### src/rtl/cordic_job_ctrl_if.sv
// Job request / result response bundle between a host and cordic_job_ctrl.
interface cordic_job_ctrl_if #(
  parameter int unsigned W = 16
) ();
  logic         req_valid;
  logic         req_ready;
  logic         req_mode;
  logic         rsp_valid;
  logic         rsp_ready;
  logic [W-1:0] rsp_x;
  logic [W-1:0] rsp_y;
  logic [W-1:0] rsp_z;
  logic         rsp_mode;
  logic         rsp_err;

  // Host side: issues jobs, consumes results.
  modport master (
    output req_valid, req_mode, rsp_ready,
    input  req_ready, rsp_valid, rsp_x, rsp_y, rsp_z, rsp_mode, rsp_err
  );

  // Controller side: accepts jobs, returns results.
  modport slave (
    input  req_valid, req_mode, rsp_ready,
    output req_ready, rsp_valid, rsp_x, rsp_y, rsp_z, rsp_mode, rsp_err
  );
endinterface

### src/rtl/cordic_job_ctrl.sv
// Host-side job controller for a CORDIC FSM: accepts one job per handshake,
// pulses start, owns the iteration counter, captures results and guards the
// FSM with a watchdog.
module cordic_job_ctrl #(
  parameter int unsigned W        = 16,
  parameter int unsigned CW       = 4,
  parameter int unsigned ITERS    = 8,
  parameter logic [2:0]  FSM_IDLE = 3'b000,
  parameter int unsigned TIMEOUT  = 64
) (
  input  logic                clka,
  input  logic                reset_n,
  cordic_job_ctrl_if.slave    bus,
  output logic                fsm_start,
  output logic                fsm_mode,
  input  logic [2:0]          fsm_state,
  input  logic                fsm_counter_rst,
  input  logic                fsm_counter_hold,
  output logic [CW-1:0]       counter,
  input  logic [W-1:0]        dp_x,
  input  logic [W-1:0]        dp_y,
  input  logic [W-1:0]        dp_z
);

  localparam int unsigned WDW = $clog2(TIMEOUT + 1);

  typedef enum logic [2:0] {
    S_IDLE  = 3'd0,
    S_START = 3'd1,
    S_ARM   = 3'd2,
    S_RUN   = 3'd3,
    S_RESP  = 3'd4
  } ctrl_t;

  ctrl_t           state_q;
  ctrl_t           state_d;
  logic [WDW-1:0]  wd_q;
  logic [WDW-1:0]  wd_d;
  logic [CW-1:0]   counter_d;
  logic            accept_c;
  logic            capture_c;
  logic            timeout_c;
  logic            watch_c;
  logic            done_c;

  // Job is finished once the counter hit its terminal value and the FSM is back idle.
  assign done_c = (counter == CW'(ITERS)) && (fsm_state == FSM_IDLE);

  // Iteration counter: clear beats hold; counts only while running, saturating.
  always_comb begin
    counter_d = counter;
    if (fsm_counter_rst) begin
      counter_d = '0;
    end else if (fsm_counter_hold) begin
      counter_d = counter;
    end else if ((state_q == S_RUN) && (counter < CW'(ITERS))) begin
      counter_d = counter + CW'(1);
    end
  end

  // Control FSM next-state, watchdog and capture strobes.
  always_comb begin
    state_d   = state_q;
    wd_d      = wd_q;
    accept_c  = 1'b0;
    capture_c = 1'b0;
    timeout_c = 1'b0;
    watch_c   = (state_q == S_ARM) || (state_q == S_RUN);
    if (watch_c) begin
      wd_d      = wd_q + WDW'(1);
      timeout_c = (wd_d == WDW'(TIMEOUT));
    end
    case (state_q)
      S_IDLE: begin
        if (bus.req_valid && bus.req_ready) begin
          accept_c = 1'b1;
          wd_d     = '0;
          state_d  = S_START;
        end
      end
      S_START: begin
        state_d = S_ARM;
      end
      S_ARM: begin
        if (timeout_c) begin
          state_d = S_RESP;
        end else if (fsm_state != FSM_IDLE) begin
          state_d = S_RUN;
        end
      end
      S_RUN: begin
        if (timeout_c) begin
          state_d = S_RESP;
        end else if (done_c) begin
          capture_c = 1'b1;
          state_d   = S_RESP;
        end
      end
      S_RESP: begin
        if (bus.rsp_valid && bus.rsp_ready) begin
          state_d = S_IDLE;
        end
      end
      default: begin
        state_d = S_IDLE;
      end
    endcase
  end

  // State register.
  always_ff @(posedge clka or negedge reset_n) begin
    if (!reset_n) begin
      state_q <= S_IDLE;
    end else begin
      state_q <= state_d;
    end
  end

  // Counter and watchdog registers.
  always_ff @(posedge clka or negedge reset_n) begin
    if (!reset_n) begin
      counter <= '0;
      wd_q    <= '0;
    end else begin
      counter <= counter_d;
      wd_q    <= wd_d;
    end
  end

  // Registered handshake/start flags follow the upcoming state.
  always_ff @(posedge clka or negedge reset_n) begin
    if (!reset_n) begin
      bus.req_ready <= 1'b0;
      bus.rsp_valid <= 1'b0;
      fsm_start     <= 1'b0;
      fsm_mode      <= 1'b0;
    end else begin
      bus.req_ready <= (state_d == S_IDLE);
      bus.rsp_valid <= (state_d == S_RESP);
      fsm_start     <= (state_d == S_START);
      if (accept_c) begin
        fsm_mode <= bus.req_mode;
      end
    end
  end

  // Result capture; a timeout zeroes the data and wins over a same-cycle completion.
  always_ff @(posedge clka or negedge reset_n) begin
    if (!reset_n) begin
      bus.rsp_x    <= '0;
      bus.rsp_y    <= '0;
      bus.rsp_z    <= '0;
      bus.rsp_mode <= 1'b0;
      bus.rsp_err  <= 1'b0;
    end else if (timeout_c) begin
      bus.rsp_x    <= '0;
      bus.rsp_y    <= '0;
      bus.rsp_z    <= '0;
      bus.rsp_mode <= fsm_mode;
      bus.rsp_err  <= 1'b1;
    end else if (capture_c) begin
      bus.rsp_x    <= dp_x;
      bus.rsp_y    <= dp_y;
      bus.rsp_z    <= dp_z;
      bus.rsp_mode <= fsm_mode;
      bus.rsp_err  <= 1'b0;
    end
  end

endmodule

### src/flat_wrapper.sv
// flat-port wrapper written by rule: the top's interface ports become plain ports
module cordic_job_ctrl_flat 
#(
  parameter int unsigned W        = 16,
  parameter int unsigned CW       = 4,
  parameter int unsigned ITERS    = 8,
  parameter logic [2:0]  FSM_IDLE = 3'b000,
  parameter int unsigned TIMEOUT  = 64
)
  (clka, reset_n, fsm_start, fsm_mode, fsm_state, fsm_counter_rst, fsm_counter_hold, counter, dp_x, dp_y, dp_z, bus_req_valid, bus_req_mode, bus_rsp_ready, bus_req_ready, bus_rsp_valid, bus_rsp_x, bus_rsp_y, bus_rsp_z, bus_rsp_mode, bus_rsp_err);
  cordic_job_ctrl_if #(.W(W)) bus_i ();
  input  logic clka;
  input  logic reset_n;
  output logic fsm_start;
  output logic fsm_mode;
  input  logic [2:0] fsm_state;
  input  logic fsm_counter_rst;
  input  logic fsm_counter_hold;
  output logic [CW-1:0] counter;
  input  logic [W-1:0] dp_x;
  input  logic [W-1:0] dp_y;
  input  logic [W-1:0] dp_z;
  input wire logic [$bits(bus_i.req_valid)-1:0] bus_req_valid;
  input wire logic [$bits(bus_i.req_mode)-1:0] bus_req_mode;
  input wire logic [$bits(bus_i.rsp_ready)-1:0] bus_rsp_ready;
  output wire logic [$bits(bus_i.req_ready)-1:0] bus_req_ready;
  output wire logic [$bits(bus_i.rsp_valid)-1:0] bus_rsp_valid;
  output wire logic [$bits(bus_i.rsp_x)-1:0] bus_rsp_x;
  output wire logic [$bits(bus_i.rsp_y)-1:0] bus_rsp_y;
  output wire logic [$bits(bus_i.rsp_z)-1:0] bus_rsp_z;
  output wire logic [$bits(bus_i.rsp_mode)-1:0] bus_rsp_mode;
  output wire logic [$bits(bus_i.rsp_err)-1:0] bus_rsp_err;
  assign bus_i.req_valid = bus_req_valid;
  assign bus_i.req_mode = bus_req_mode;
  assign bus_i.rsp_ready = bus_rsp_ready;
  assign bus_req_ready = bus_i.req_ready;
  assign bus_rsp_valid = bus_i.rsp_valid;
  assign bus_rsp_x = bus_i.rsp_x;
  assign bus_rsp_y = bus_i.rsp_y;
  assign bus_rsp_z = bus_i.rsp_z;
  assign bus_rsp_mode = bus_i.rsp_mode;
  assign bus_rsp_err = bus_i.rsp_err;
  cordic_job_ctrl #(.W(W), .CW(CW), .ITERS(ITERS), .FSM_IDLE(FSM_IDLE), .TIMEOUT(TIMEOUT)) u_core (.clka(clka), .reset_n(reset_n), .bus(bus_i), .fsm_start(fsm_start), .fsm_mode(fsm_mode), .fsm_state(fsm_state), .fsm_counter_rst(fsm_counter_rst), .fsm_counter_hold(fsm_counter_hold), .counter(counter), .dp_x(dp_x), .dp_y(dp_y), .dp_z(dp_z));
endmodule
### config.mk
export PLATFORM = ihp-sg13g2
export DESIGN_NAME = cordic_job_ctrl_flat
export DESIGN_NICKNAME = d
export VERILOG_FILES = /design/src/rtl/cordic_job_ctrl_if.sv /design/src/rtl/cordic_job_ctrl.sv /design/src/flat_wrapper.sv
export SDC_FILE = /design/constraint.sdc
export NUM_CORES = 1
export LEC_CHECK = 0
export BUFFER_PORTS_ARGS = -buffer_cell sg13g2_buf_2
export CORE_UTILIZATION = 46
export CTS_BUF_LIST = sg13g2_buf_16
export DETAILED_ROUTE_END_ITERATION = 6
export PLACE_DENSITY = 0.78
export SETUP_SLACK_MARGIN = 0.05
export SLEW_MARGIN = 40
export SYNTH_ARGS = -nofsm -noshare
export SYNTH_HDL_FRONTEND = slang
export SYNTH_SLANG_ARGS = --single-unit
export TNS_END_PERCENT = 100
### constraint.sdc
create_clock -name clka -period 1 [get_ports clka]
set_input_delay 0.2 -clock clka [delete_from_list [all_inputs] [get_ports clka]]
set_output_delay 0.2 -clock clka [all_outputs]
set_load 0.02 [all_outputs]
==> impl_results.md, run 1 <==
* Outcome: finished with violations
* Violated checks: max-fanout violations, negative setup slack
* Metal3 Wirelength at 5860 um
* Hold Crit Class: in2reg
* First-pass GRT wire length at 22,500 um
* Max-fanout violation count at 1
* Fill count at 456
* Yosys cell types at 30
* Seq/Total Area, Yosys at 57.9%
* Core ar. at 11,700 um^2
* Routed length on Metal2 at 8780 um
* Most frequent CP cell: buf_8
* Detail Route Antenna Nets at 0
* Worst slew pin tran at 0.155 ns
* Initial antenna violation count at 0
* Tapcell count at 0
* CTS tree: built
* Main combinational cell family by area after synthesis: compound AO/OA/AOI/OAI gates
* Fraction of layout cells with a size suffix above 1 at 48.4%
* Final setup fails at 53
* R2R depth at 7
* RSZ-0062 raised after global routing: true
* CP top delay family: simple AND/OR/NAND/NOR gates
* Mux cell area share after synthesis at 0.641%
* Setup Crit Path Kind: reg2reg
* CTS Buf Count at 17
* DR top layer: Metal4
* Final instance area at between 9000 and 10,000 um^2
* Total power at about 9400 uW
* RD Place Congestion at 0.518
* Worst rel slew slack at 93.8%
* Critical-path top delay cell: and4_2
* Drt total wl at 15,000 um
* Clock Latency Late Sink at roughly 0.21 ns
* Largest net degree at the start of global routing at 17
* Stages on worst setup path at 7
* Ports at 116
* Tmin final at 1.11 ns
* Die area at 21,300 um^2
* Vias per cell at 5.88
* Cell depth of the worst hold path at 2
* N_diodes at 0
* Initial Util at a little under 50%
* Pre-CTS WS at -0.160 ns
* Via count at 3,088
* Max Freq at ~0.90 GHz
* Netlist area before placement at 5660 um^2
* Crit-path max cell delay at about 0.20 ns
* Mean routed wirelength per cell at 28.5 um
* CP endpoint kind: register
* Clock Sinks at between 60 and 70
* Final Skew at slightly below 0.008 ns
* DR WL Metal4 at 329 um
* Row cnt at 28
* Dpl cell area at between 7000 and 8000 um^2
* Area growth, synth to finish at 62.2%
* Synthesis-stage register bit count at 67
* # hold bufs at CTS at 0
* 1st-iter DRT viols at ~200
* Chip height at 146 um
* XOR/XNOR Fraction of Synth Area at 2.31%
* Syn nets at 368
* Placed cells at 479
* Crit path buf inv count at 3
* CTS max path bufs at 2
* Main synth FF type: dfrbpq_1
* GRT overflow at 0
* Worst-path maximum fanout at 7
* H-tree levels at 4
* Total GRT Usage at 9.39%
* Yosys Warn Count at 1
* Avg Inst Size Synth at 18.3 um^2
* Final HPWL DP at roughly 11,000 um
* DR pass1 iterations at 4
* CP Cell Sequence: nor2b_2, buf_1, and4_2, buf_8, buf_8, nand3_1, a21oi_1
* Static Leak at 0.262 uW
* Vias in the first global route at 3,223
* Peak VDD IR at 33,000 uV
* Residual DRC at 0
* Hold Vio Cnt, Final at 0
* Layout net count at 570
* Crit path DAT at 1.19 ns
* Startpoint types: register
* Max Cap Violations at 0
* Non-filler cells, final at 525
* Root Driver: buf_16
* Port Buffers at 115
* Pwr dens at 1020 nW/um^2
* Pins Over Slew Limit at 0
* Simple-Gate Fraction of Synth Area at 15.1%
* Clk slew on worst S/H paths at 0.02 ns
* Die width at 146 um
* Complex-gate fraction of the synthesized area at 17.1%
* CP required at 1.08 ns
* Setup ws final at -0.112 ns
* Cells after synthesis at 310
* Fin crit share at 111%
## final timing paths
kind                                         to  slack (ns)          startpoint
min                           u_core.counter[0]        0.13     fsm_counter_rst
max in group asynchronous  u_core.bus.req_ready        0.46             reset_n
min in group asynchronous   u_core.bus.rsp_z[6]        0.23             reset_n
max reg2reg                u_core.bus.rsp_y[14]       -0.11   u_core.counter[3]
max                        u_core.bus.rsp_y[14]       -0.11   u_core.counter[3]
min reg2reg                  u_core.bus.rsp_err        0.30  u_core.bus.rsp_err
## Yosys cell counts, drive strengths merged (3+ instances only)
| cell type | n | share of area, % |
|---|---|---|
| nand2 | 3 | 0.38 |
| xnor2 | 5 | 1.3 |
| xor2 | 4 | 1.0 |
| buf | 31 | 6.7 |
| dfrbpq | 67 | 58 |
| nand2b | 4 | 0.64 |
| o21ai | 51 | 8.2 |
| nor3 | 3 | 0.61 |
| nor2b | 3 | 0.54 |
| nor2 | 15 | 1.9 |
| nand3 | 52 | 8.3 |
| inv | 3 | 0.29 |
| a21oi | 53 | 8.5 |
## layout make-up
cell class / count / area, um^2 / area share, %
Multi-Input combinational cell: 209 / 2280 / 24.8
Timing Repair Buffer: 214 / 2750 / 29.9
Clock buffer: 17 / 771 / 8.39
Clock inverter: 15 / 81.6 / 0.889
Sequential cell: 67 / 3290 / 35.8
Inverter: 3 / 16.3 / 0.178
## through the flow
step | utilization, % | hold slack [ns] | setup TNS, ns
floorplan | - | 0.256 | 0
global placement | 63.8 | 0.286 | -4.06
detailed placement | 63.8 | 0.291 | -5.54
CTS | 75.8 | 0.120 | -0.970
global route | 78.6 | 0.129 | -6.24
finish | 78.6 | 0.132 | -3.49
## repair_timing
item	CTS	global route
resized for setup	65	32
setup buffers	9	6
pin swaps	15	33
setup endpoints to repair	63	66
## layer usage
| metal | track usage, % | vias up |
|---|---|---|
| Metal4 | 0 | 0 |
| Metal5 | 0 | - |
| Metal1 | - | 1583 |
| Metal2 | 25.9 | 1450 |
| Metal3 | 13.2 | 55 |
## state kept, by name, summed over array words and instances (netlist names)
register,count
u_core.counter,4
u_core.bus.rsp_x,16
u_core.bus.rsp_mode,1
u_core.bus.rsp_err,1
u_core.wd_q,7
u_core.fsm_start,1
u_core.bus.rsp_z,16
u_core.bus.rsp_valid,1
u_core.state_q,2
u_core.bus.rsp_y,16
u_core.fsm_mode,1
u_core.bus.req_ready,1
## where the power goes
part	switching (uW)	total [uW]	internal [uW]
sequential	93.8	4040	3940
combinational	913	1850	941
clock	1000	3500	2490
total	2010	9390	7380
## cells by family after synthesis
| family | Yosys count |
|---|---|
| xor gates and xnor gates | 9 |
| muxes | 2 |
| and+or+nand+nor | 92 |
| AOI/OAI and AO/OA | 106 |
| DFF | 67 |
| buffers and inverters | 34 |
## cell usage in the layout, fill, tap and decap left out, types with 2 or more instances in the layout
cell | netlist | routed
a21o_1 | 2 | 2
a21oi_1 | 53 | 9
a21oi_2 | 0 | 44
and2_1 | 2 | 2
buf_1 | 16 | 38
buf_16 | 1 | 27
buf_2 | 6 | 123
buf_4 | 3 | 12
buf_8 | 5 | 31
dfrbpq_1 | 67 | 62
dfrbpq_2 | 0 | 5
inv_1 | 3 | 18
mux2_1 | 2 | 2
nand2_1 | 3 | 3
nand2b_1 | 4 | 3
nand3_1 | 52 | 52
nand3b_1 | 2 | 2
nand4_1 | 2 | 2
nor2_1 | 15 | 13
nor2_2 | 0 | 2
nor2b_2 | 1 | 3
nor3_2 | 1 | 3
nor4_2 | 1 | 2
o21ai_1 | 51 | 51
xnor2_1 | 5 | 5
xor2_1 | 4 | 4
No activity file was read; power rests on OpenSTA's default activity.
==> run 2, diff against run 1 <==
--- a/config.mk
+++ b/config.mk
@@ -9,7 +9,7 @@
 export CORE_UTILIZATION = 46
 export CTS_BUF_LIST = sg13g2_buf_16
 export DETAILED_ROUTE_END_ITERATION = 6
-export PLACE_DENSITY = 0.78
+export PLACE_DENSITY = 0.89
 export SETUP_SLACK_MARGIN = 0.05
 export SLEW_MARGIN = 40
 export SYNTH_ARGS = -nofsm -noshare
==> run 2 against run 1 <==
Against the previous run:
- global-route usage rose by 0.75 points
- fmax fell by 4.4%
- sequential power barely moved
- combinational power fell by 4%
- sequential share of layout area rose by 0.95 points
- critical endpoint is now u_core.bus.rsp_x[10]
- critical path depth fell by 1
- clock power barely moved
- first-iteration DRC count rose by 39%
- the flow still finishes with violations (max-fanout violations, negative setup slack)
- worst setup slack got worse by 0.052 ns
==> impl_results.md, run 2 (synthesis results as in run 1) <==
* CP top delay family: simple AND/OR/NAND/NOR gates
* Startpoint types: register
* Largest net degree at the start of global routing at 17 (unchanged)
* Setup Crit Path Kind: reg2reg
* Reg area at 3290 um^2 (unchanged)
* # hold bufs at CTS at 0 (unchanged)
* Tapcell count at 0 (unchanged)
* Layout net count at 576 (+1.1%)
* Fill count at 432 (-5.3%)
* GRT overflow at 0 (unchanged)
* Drt total wl at 16,500 um (+10%)
* Total GRT Usage at 10.1% (+0.75 points)
* Pins Over Slew Limit at 0 (unchanged)
* Chip height at 146 um (unchanged)
* Final Skew at 0.00710 ns (-0.000674 ns)
* Detail Route Antenna Nets at 0 (unchanged)
* Clock Sinks at 67 (unchanged)
* Cell depth of the worst hold path at 2 (unchanged)
* Fin crit share at 116% (+5.2 points)
* First-pass GRT wire length at 24,100 um (+6.8%)
* R2r setup slk at -0.16 ns (-0.05 ns)
* Vias in the first global route at 3,331 (+3.4%)
* Final setup fails at 54 (+1.9%)
* Max-fanout violation count at 1 (unchanged)
* Via count at 3,310 (+7.2%)
* Crit path DAT at 1.25 ns (+0.06 ns)
* Most frequent cells in the layout: 134 x buf_2, 62 x dfrbpq_1, 52 x nand3_1
* Final HPWL DP at 11,000 um (+2.0%)
* CTS tree: built
* CP required at 1.08 ns (about the same)
* Ports at 116 (unchanged)
* R2R depth at 6 (-1)
* Crit path buf inv count at 2 (-1)
* RSZ-0062 raised after global routing: true
* CP endpoint kind: register
* Tmin final at 1.16 ns (+0.0517 ns)
* CTS max path bufs at 2 (unchanged)
* Crit-path max cell delay at 0.20 ns (about the same)
* Pwr dens at 1040 nW/um^2 (+1.9%)
* Peak VDD IR at 15,300 uV (-54%)
* Worst-path maximum fanout at 8 (+1)
* Multi-input logic area at 2260 um^2 (-0.72%)
* Max Freq at 0.859 GHz (-4.4%)
* Setup TNS at -5.77 ns (-2.28 ns)
* CTS Buf Count at 17 (unchanged)
* Dpl cell area at 7260 um^2 (-2.6%)
* N_diodes at 0 (unchanged)
* Port Buffers at 115 (unchanged)
* Hold Vio Cnt, Final at 0 (unchanged)
* Violated checks: max-fanout violations, negative setup slack
* Final instance area at 8950 um^2 (-2.6%)
* Vias per cell at 6.23 (+6.0%)
* WHS Endpoint: u_core.counter[3]
* 1st-iter DRT viols at 275 (+39%)
* HP Start: fsm_counter_rst
* Worst slew pin tran at 0.238 ns (+0.0829 ns)
* Die width at 146 um (unchanged)
* Top Registers: u_core.bus.rsp_x x16, u_core.bus.rsp_y x16, u_core.bus.rsp_z x16
* Root Driver: buf_16
* DR pass1 iterations at 4 (unchanged)
* Hold Crit Class: in2reg
* Clock Latency Late Sink at 0.21 ns (about the same)
* Worst rel slew slack at 90.5% (-3.3 points)
* R2r endpoint: u_core.bus.rsp_x[10]
* Mean routed wirelength per cell at 31.0 um (+8.8%)
* H-tree levels at 4 (unchanged)
* Die area at 21,300 um^2 (unchanged)
* Routed length on Metal2 at 8960 um (+2.0%)
* DR WL Metal4 at 1130 um (+240%)
* Critical-path top delay cell: nand4_1
* Initial Util at 48.5% (unchanged)
* Row cnt at 28 (unchanged)
* Metal3 Wirelength at 6380 um (+8.9%)
* Setup ws final at -0.164 ns (-0.0517 ns)
* Residual DRC at 0 (unchanged)
* Launching point of the worst reg2reg path: u_core.counter[3]
* Initial antenna violation count at 0 (unchanged)
* Max Cap Violations at 0 (unchanged)
* Outcome: finished with violations
* Most common cell after layout, fill and taps aside: buf_2
* Static Leak at 0.274 uW (+4.8%)
* Fraction of layout cells with a size suffix above 1 at 46.3% (-2.1 points)
* Area growth, synth to finish at 58.0%
* Core ar. at 11,700 um^2 (unchanged)
* RD Place Congestion at 0.512 (-1.1%)
* Clk slew on worst S/H paths at 0.02 ns (about the same)
* CP Cell Sequence: nor2b_2, nand4_1, buf_4, buf_8, o21ai_1, a21oi_2
[run 2: cell types whose count changed in the layout (fill, tap and decap cells not counted)]
| cell | before | now |
|---|---|---|
| nor3_1 | 0 | 1 |
| buf_4 | 12 | 8 |
| nand2b_1 | 3 | 4 |
| buf_16 | 27 | 25 |
| buf_2 | 123 | 134 |
| nand2b_2 | 1 | 0 |
| nor3_2 | 3 | 2 |
| nor2_2 | 2 | 4 |
| buf_8 | 31 | 20 |
| a21oi_2 | 44 | 42 |
| nor2_1 | 13 | 11 |
| a21oi_1 | 9 | 11 |
| buf_1 | 38 | 50 |
[run 2: per-layer routing]
| layer | vias up | GRT usage [%] | share of wire, % |
|---|---|---|---|
| Metal5 | - | 0 | 0.018 |
| Metal2 | 1570 | 27.4 | 54 |
| Metal3 | 142 | 13.9 | 39 |
| Metal1 | 1595 | - | - |
| Metal4 | 3 | 1.10 | 6.8 |
[run 2: final cells by class]
| class | count | area share, % |
|---|---|---|
| Multi-Input combinational cell | 209 | 25.2 |
| Clock inverter | 15 | 0.912 |
| Inverter | 3 | 0.182 |
| Sequential cell | 67 | 36.8 |
| Timing Repair Buffer | 220 | 28.3 |
| Clock buffer | 17 | 8.62 |
[run 2: where the power goes]
group	switching, uW	internal, uW	total (uW)
combinational	948	822	1770
sequential	106	3940	4050
clock	1010	2490	3500
total	2060	7260	9320
[run 2: what timing repair did]
action,4_1_cts,5_1_grt
endpoints found under the setup margin,64,65
setup buffers,8,12
resized for setup,66,38
gates cloned,0,0
pin swaps,7,25
[run 2: stage by stage]
stage                     hold slack, ns  setup WS [ns]  power (uW)  util, %  instances
after detailed placement           0.291         -0.205        5390     62.1        479
final                              0.132         -0.164        9320     76.6        531
after CTS                          0.114        -0.0792        9050     73.9        519
after global routing               0.106         -0.223        9620     76.6        531
after global placement             0.286         -0.112        5300     62.0        476
after floorplan                    0.256         0.0293        4770        -        310
[run 2: worst max path at each step]
stage / cells after the start / endpoint / from / slack, ns
4_1_cts: 7 / u_core.bus.rsp_z[2] / u_core.wd_q[2] / -0.08
2_1_floorplan: 6 / u_core.bus.rsp_x[10] / u_core.bus.rsp_valid / 0.03
6_report: 6 / u_core.bus.rsp_x[10] / u_core.counter[3] / -0.16
3_5_place_dp: 7 / u_core.bus.rsp_y[3] / u_core.wd_q[4] / -0.20
3_3_place_gp: 7 / u_core.bus.rsp_y[1] / fsm_state[2] / -0.11
5_1_grt: 6 / u_core.bus.rsp_z[4] / u_core.counter[3] / -0.22
[run 2: worst register-to-register path, stage by stage, from the launching register on]
cell,delay [ns]
dfrbpq_2,0.18
nor2b_2,0.13
nand4_1,0.20
buf_4,0.18
buf_8,0.10
o21ai_1,0.15
a21oi_2,0.09
==> run 3, diff against run 2 <==
--- a/config.mk
+++ b/config.mk
@@ -6,10 +6,10 @@
 export NUM_CORES = 1
 export LEC_CHECK = 0
 export BUFFER_PORTS_ARGS = -buffer_cell sg13g2_buf_2
-export CORE_UTILIZATION = 46
-export CTS_BUF_LIST = sg13g2_buf_16
+export CORE_UTILIZATION = 47
+export CTS_BUF_LIST = sg13g2_buf_4
 export DETAILED_ROUTE_END_ITERATION = 6
-export PLACE_DENSITY = 0.89
+export PLACE_DENSITY = 0.9
 export SETUP_SLACK_MARGIN = 0.05
 export SLEW_MARGIN = 40
 export SYNTH_ARGS = -nofsm -noshare
==> run 3 against run 2 <==
Against the previous run:
- the flow still finishes with violations (max-fanout violations, negative setup slack)
- first-iteration DRC count rose by 15%
- highest routed layer unchanged
- routed wire length fell by 4.7%
- combinational power fell by 6%
- cell count fell by 2.1%
==> impl_results.md, run 3 (synthesis results as in run 1) <==
* R2r setup slk at -0.18 ns (about the same)
* Setup Crit Path Kind: reg2reg
* Fin crit share at 118% (+1.1 points)
* Total power at 7060 uW (-24%)
* Max Cap Violations at 0 (unchanged)
* Ports at 116 (unchanged)
* Crit-path max cell delay at 0.26 ns (+0.06 ns)
* Tmin final at 1.18 ns (+0.0110 ns)
* Clk slew on worst S/H paths at 0.04 ns (+0.02 ns)
* N_diodes at 0 (unchanged)
* Vias in the first global route at 3,203 (-3.8%)
* Violated checks: max-fanout violations, negative setup slack
* Mean routed wirelength per cell at 30.2 um (-2.6%)
* Worst-path maximum fanout at 7 (-1)
* Clock Latency Late Sink at 0.29 ns (+0.08 ns)
* Setup ws final at -0.175 ns (-0.0110 ns)
* Dpl cell area at 7340 um^2 (+1.1%)
* CTS tree: built
* Fraction of layout cells with a size suffix above 1 at 50.4% (+4.1 points)
* Largest net degree at the start of global routing at 17 (unchanged)
* Final setup fails at 52 (-3.7%)
* Pwr dens at 839 nW/um^2 (-19%)
* CP endpoint kind: register
* Outcome: finished with violations
* Final instance area at 8420 um^2 (-5.9%)
* Static Leak at 0.281 uW (+2.5%)
* Vias per cell at 6.26 (+0.36%)
* Initial antenna violation count at 0 (unchanged)
* Crit path DAT at 1.34 ns (+0.09 ns)
* Critical-path top delay cell: nor2b_2
* Startpoint types: register
* Worst rel slew slack at 90.3% (-0.21 points)
* Max Freq at 0.851 GHz (-0.94%)
* CP required at 1.16 ns (+0.08 ns)
* CP top delay family: simple AND/OR/NAND/NOR gates
* Total GRT Usage at 9.49% (-0.64 points)
* Residual DRC at 0 (unchanged)
* Initial Util at 48.9% (+0.43 points)
* Most frequent cells in the layout: 138 x buf_2, 61 x dfrbpq_1, 52 x nand3_1
* CTS max path bufs at 2 (unchanged)
* Final Skew at 0.00943 ns (+0.00232 ns)
* RD Place Congestion at 0.542 (+5.7%)
* Root Driver: buf_4
* GRT overflow at 0 (unchanged)
* Launching point of the worst reg2reg path: u_core.bus.rsp_valid
* R2R depth at 6 (unchanged)
* Detail Route Antenna Nets at 0 (unchanged)
* Area growth, synth to finish at 48.6%
* Row cnt at 28 (unchanged)
* Max-fanout violation count at 1 (unchanged)
* CP endpoint: u_core.bus.rsp_x[5]
* Worst slew pin tran at 0.243 ns (+0.00529 ns)
* Stages on worst setup path at 6 (unchanged)
* 1st-iter DRT viols at 317 (+15%)
* Hold Crit Class: in2reg
* Final HPWL DP at 10,700 um (-2.5%)
* Drt total wl at 15,700 um (-4.7%)
* Crit path buf inv count at 2 (unchanged)
* R2r endpoint: u_core.bus.rsp_x[5]
* First-pass GRT wire length at 22,600 um (-6.2%)
* H-tree levels at 4 (unchanged)
* CP Cell Sequence: nand2b_2, nor4_2, nor2b_2, buf_8, buf_2, a21oi_2
* Peak VDD IR at 13,500 uV (-12%)
* Crit path from: u_core.bus.rsp_valid
* RSZ-0062 raised after global routing: true
* Hold Vio Cnt, Final at 0 (unchanged)
* Fill count at 479 (+11%)
* DR pass1 iterations at 4 (unchanged)
* Most common cell after layout, fill and taps aside: buf_2
* Layout net count at 565 (-1.9%)
* Core ar. at 11,600 um^2 (-0.87%)
* Pins Over Slew Limit at 0 (unchanged)
* Port Buffers at 115 (unchanged)
* Chip height at 145 um (-0.82%)
* Top Registers: u_core.bus.rsp_x x16, u_core.bus.rsp_y x16, u_core.bus.rsp_z x16
* Hold Slack at 0.0515 ns (-0.0801 ns)
* Tapcell count at 0 (unchanged)
* CTS Buf Count at 17 (unchanged)
* Via count at 3,253 (-1.7%)
* Clock Sinks at 67 (unchanged)
* Die area at 21,000 um^2 (-1.6%)
* Die width at 145 um (-0.82%)
run 3: cell count changes in the layout (fill, tap and decap cells not counted), moves of 4 or more:
cell     before  now
a21oi_1      11    6
buf_16       25    6
buf_2       134  138
buf_4         8   26
buf_8        20   26
buf_1        50   30
a21oi_2      42   47
run 3: worst min-delay path by stage:
stage,start,endpoint,depth (start not counted)
floorplan,fsm_counter_rst,u_core.counter[1],1
global placement,u_core.bus.rsp_z[14],u_core.bus.rsp_z[14],2
detailed placement,u_core.bus.rsp_x[1],u_core.bus.rsp_x[1],2
CTS,fsm_counter_rst,u_core.counter[1],2
global route,fsm_counter_rst,u_core.counter[1],2
finish,fsm_counter_rst,u_core.counter[1],2
run 3: report_power, final:
| part | switching (uW) | internal, uW |
|---|---|---|
| Sequential | 105 | 3930 |
| Clock | 697 | 664 |
| Combinational | 915 | 756 |
| Total | 1720 | 5350 |
run 3: worst reg2reg max path, stage by stage (launching register included):
cell and delay (ns):
dfrbpq_2 0.20, nand2b_2 0.13, nor4_2 0.20, nor2b_2 0.26, buf_8 0.14, buf_2 0.09, a21oi_2 0.03
run 3: final cells by class:
| cell class | instances | area [um^2] | area share [%] |
|---|---|---|---|
| inverter | 3 | 16.3 | 0.194 |
| clock inverter | 15 | 81.6 | 0.970 |
| timing repair buffer | 209 | 2490 | 29.5 |
| sequential | 67 | 3290 | 39.1 |
| clock buffer | 17 | 247 | 2.93 |
| multi-input combinational | 209 | 2300 | 27.3 |
run 3: repair_timing:
item / 4_1_cts / 5_1_grt
hold buffers: 0 / 0
pin swaps: 7 / 10
setup endpoints to repair: 62 / 71
setup buffers: 9 / 7
gates resized for setup: 43 / 57
run 3: stage by stage:
| step | setup WS [ns] | TNS [ns] | util (%) | cells |
|---|---|---|---|---|
| finish | -0.175 | -7.56 | 72.7 | 520 |
| floorplan | 0.0293 | 0 | - | 310 |
| detailed placement | -0.199 | -7.97 | 63.4 | 476 |
| global route | -0.252 | -11.57 | 72.7 | 520 |
| CTS | -0.0639 | -1.94 | 69.4 | 516 |
| global placement | -0.169 | -7.48 | 63.3 | 475 |
run 3: routing by layer:
metal,vias to the layer above,routed length (um),GRT usage (%)
Metal1,1562,-,-
Metal2,1498,8560,26.1
Metal5,-,42,0
Metal4,10,1120,0.262
Metal3,183,5980,13.3
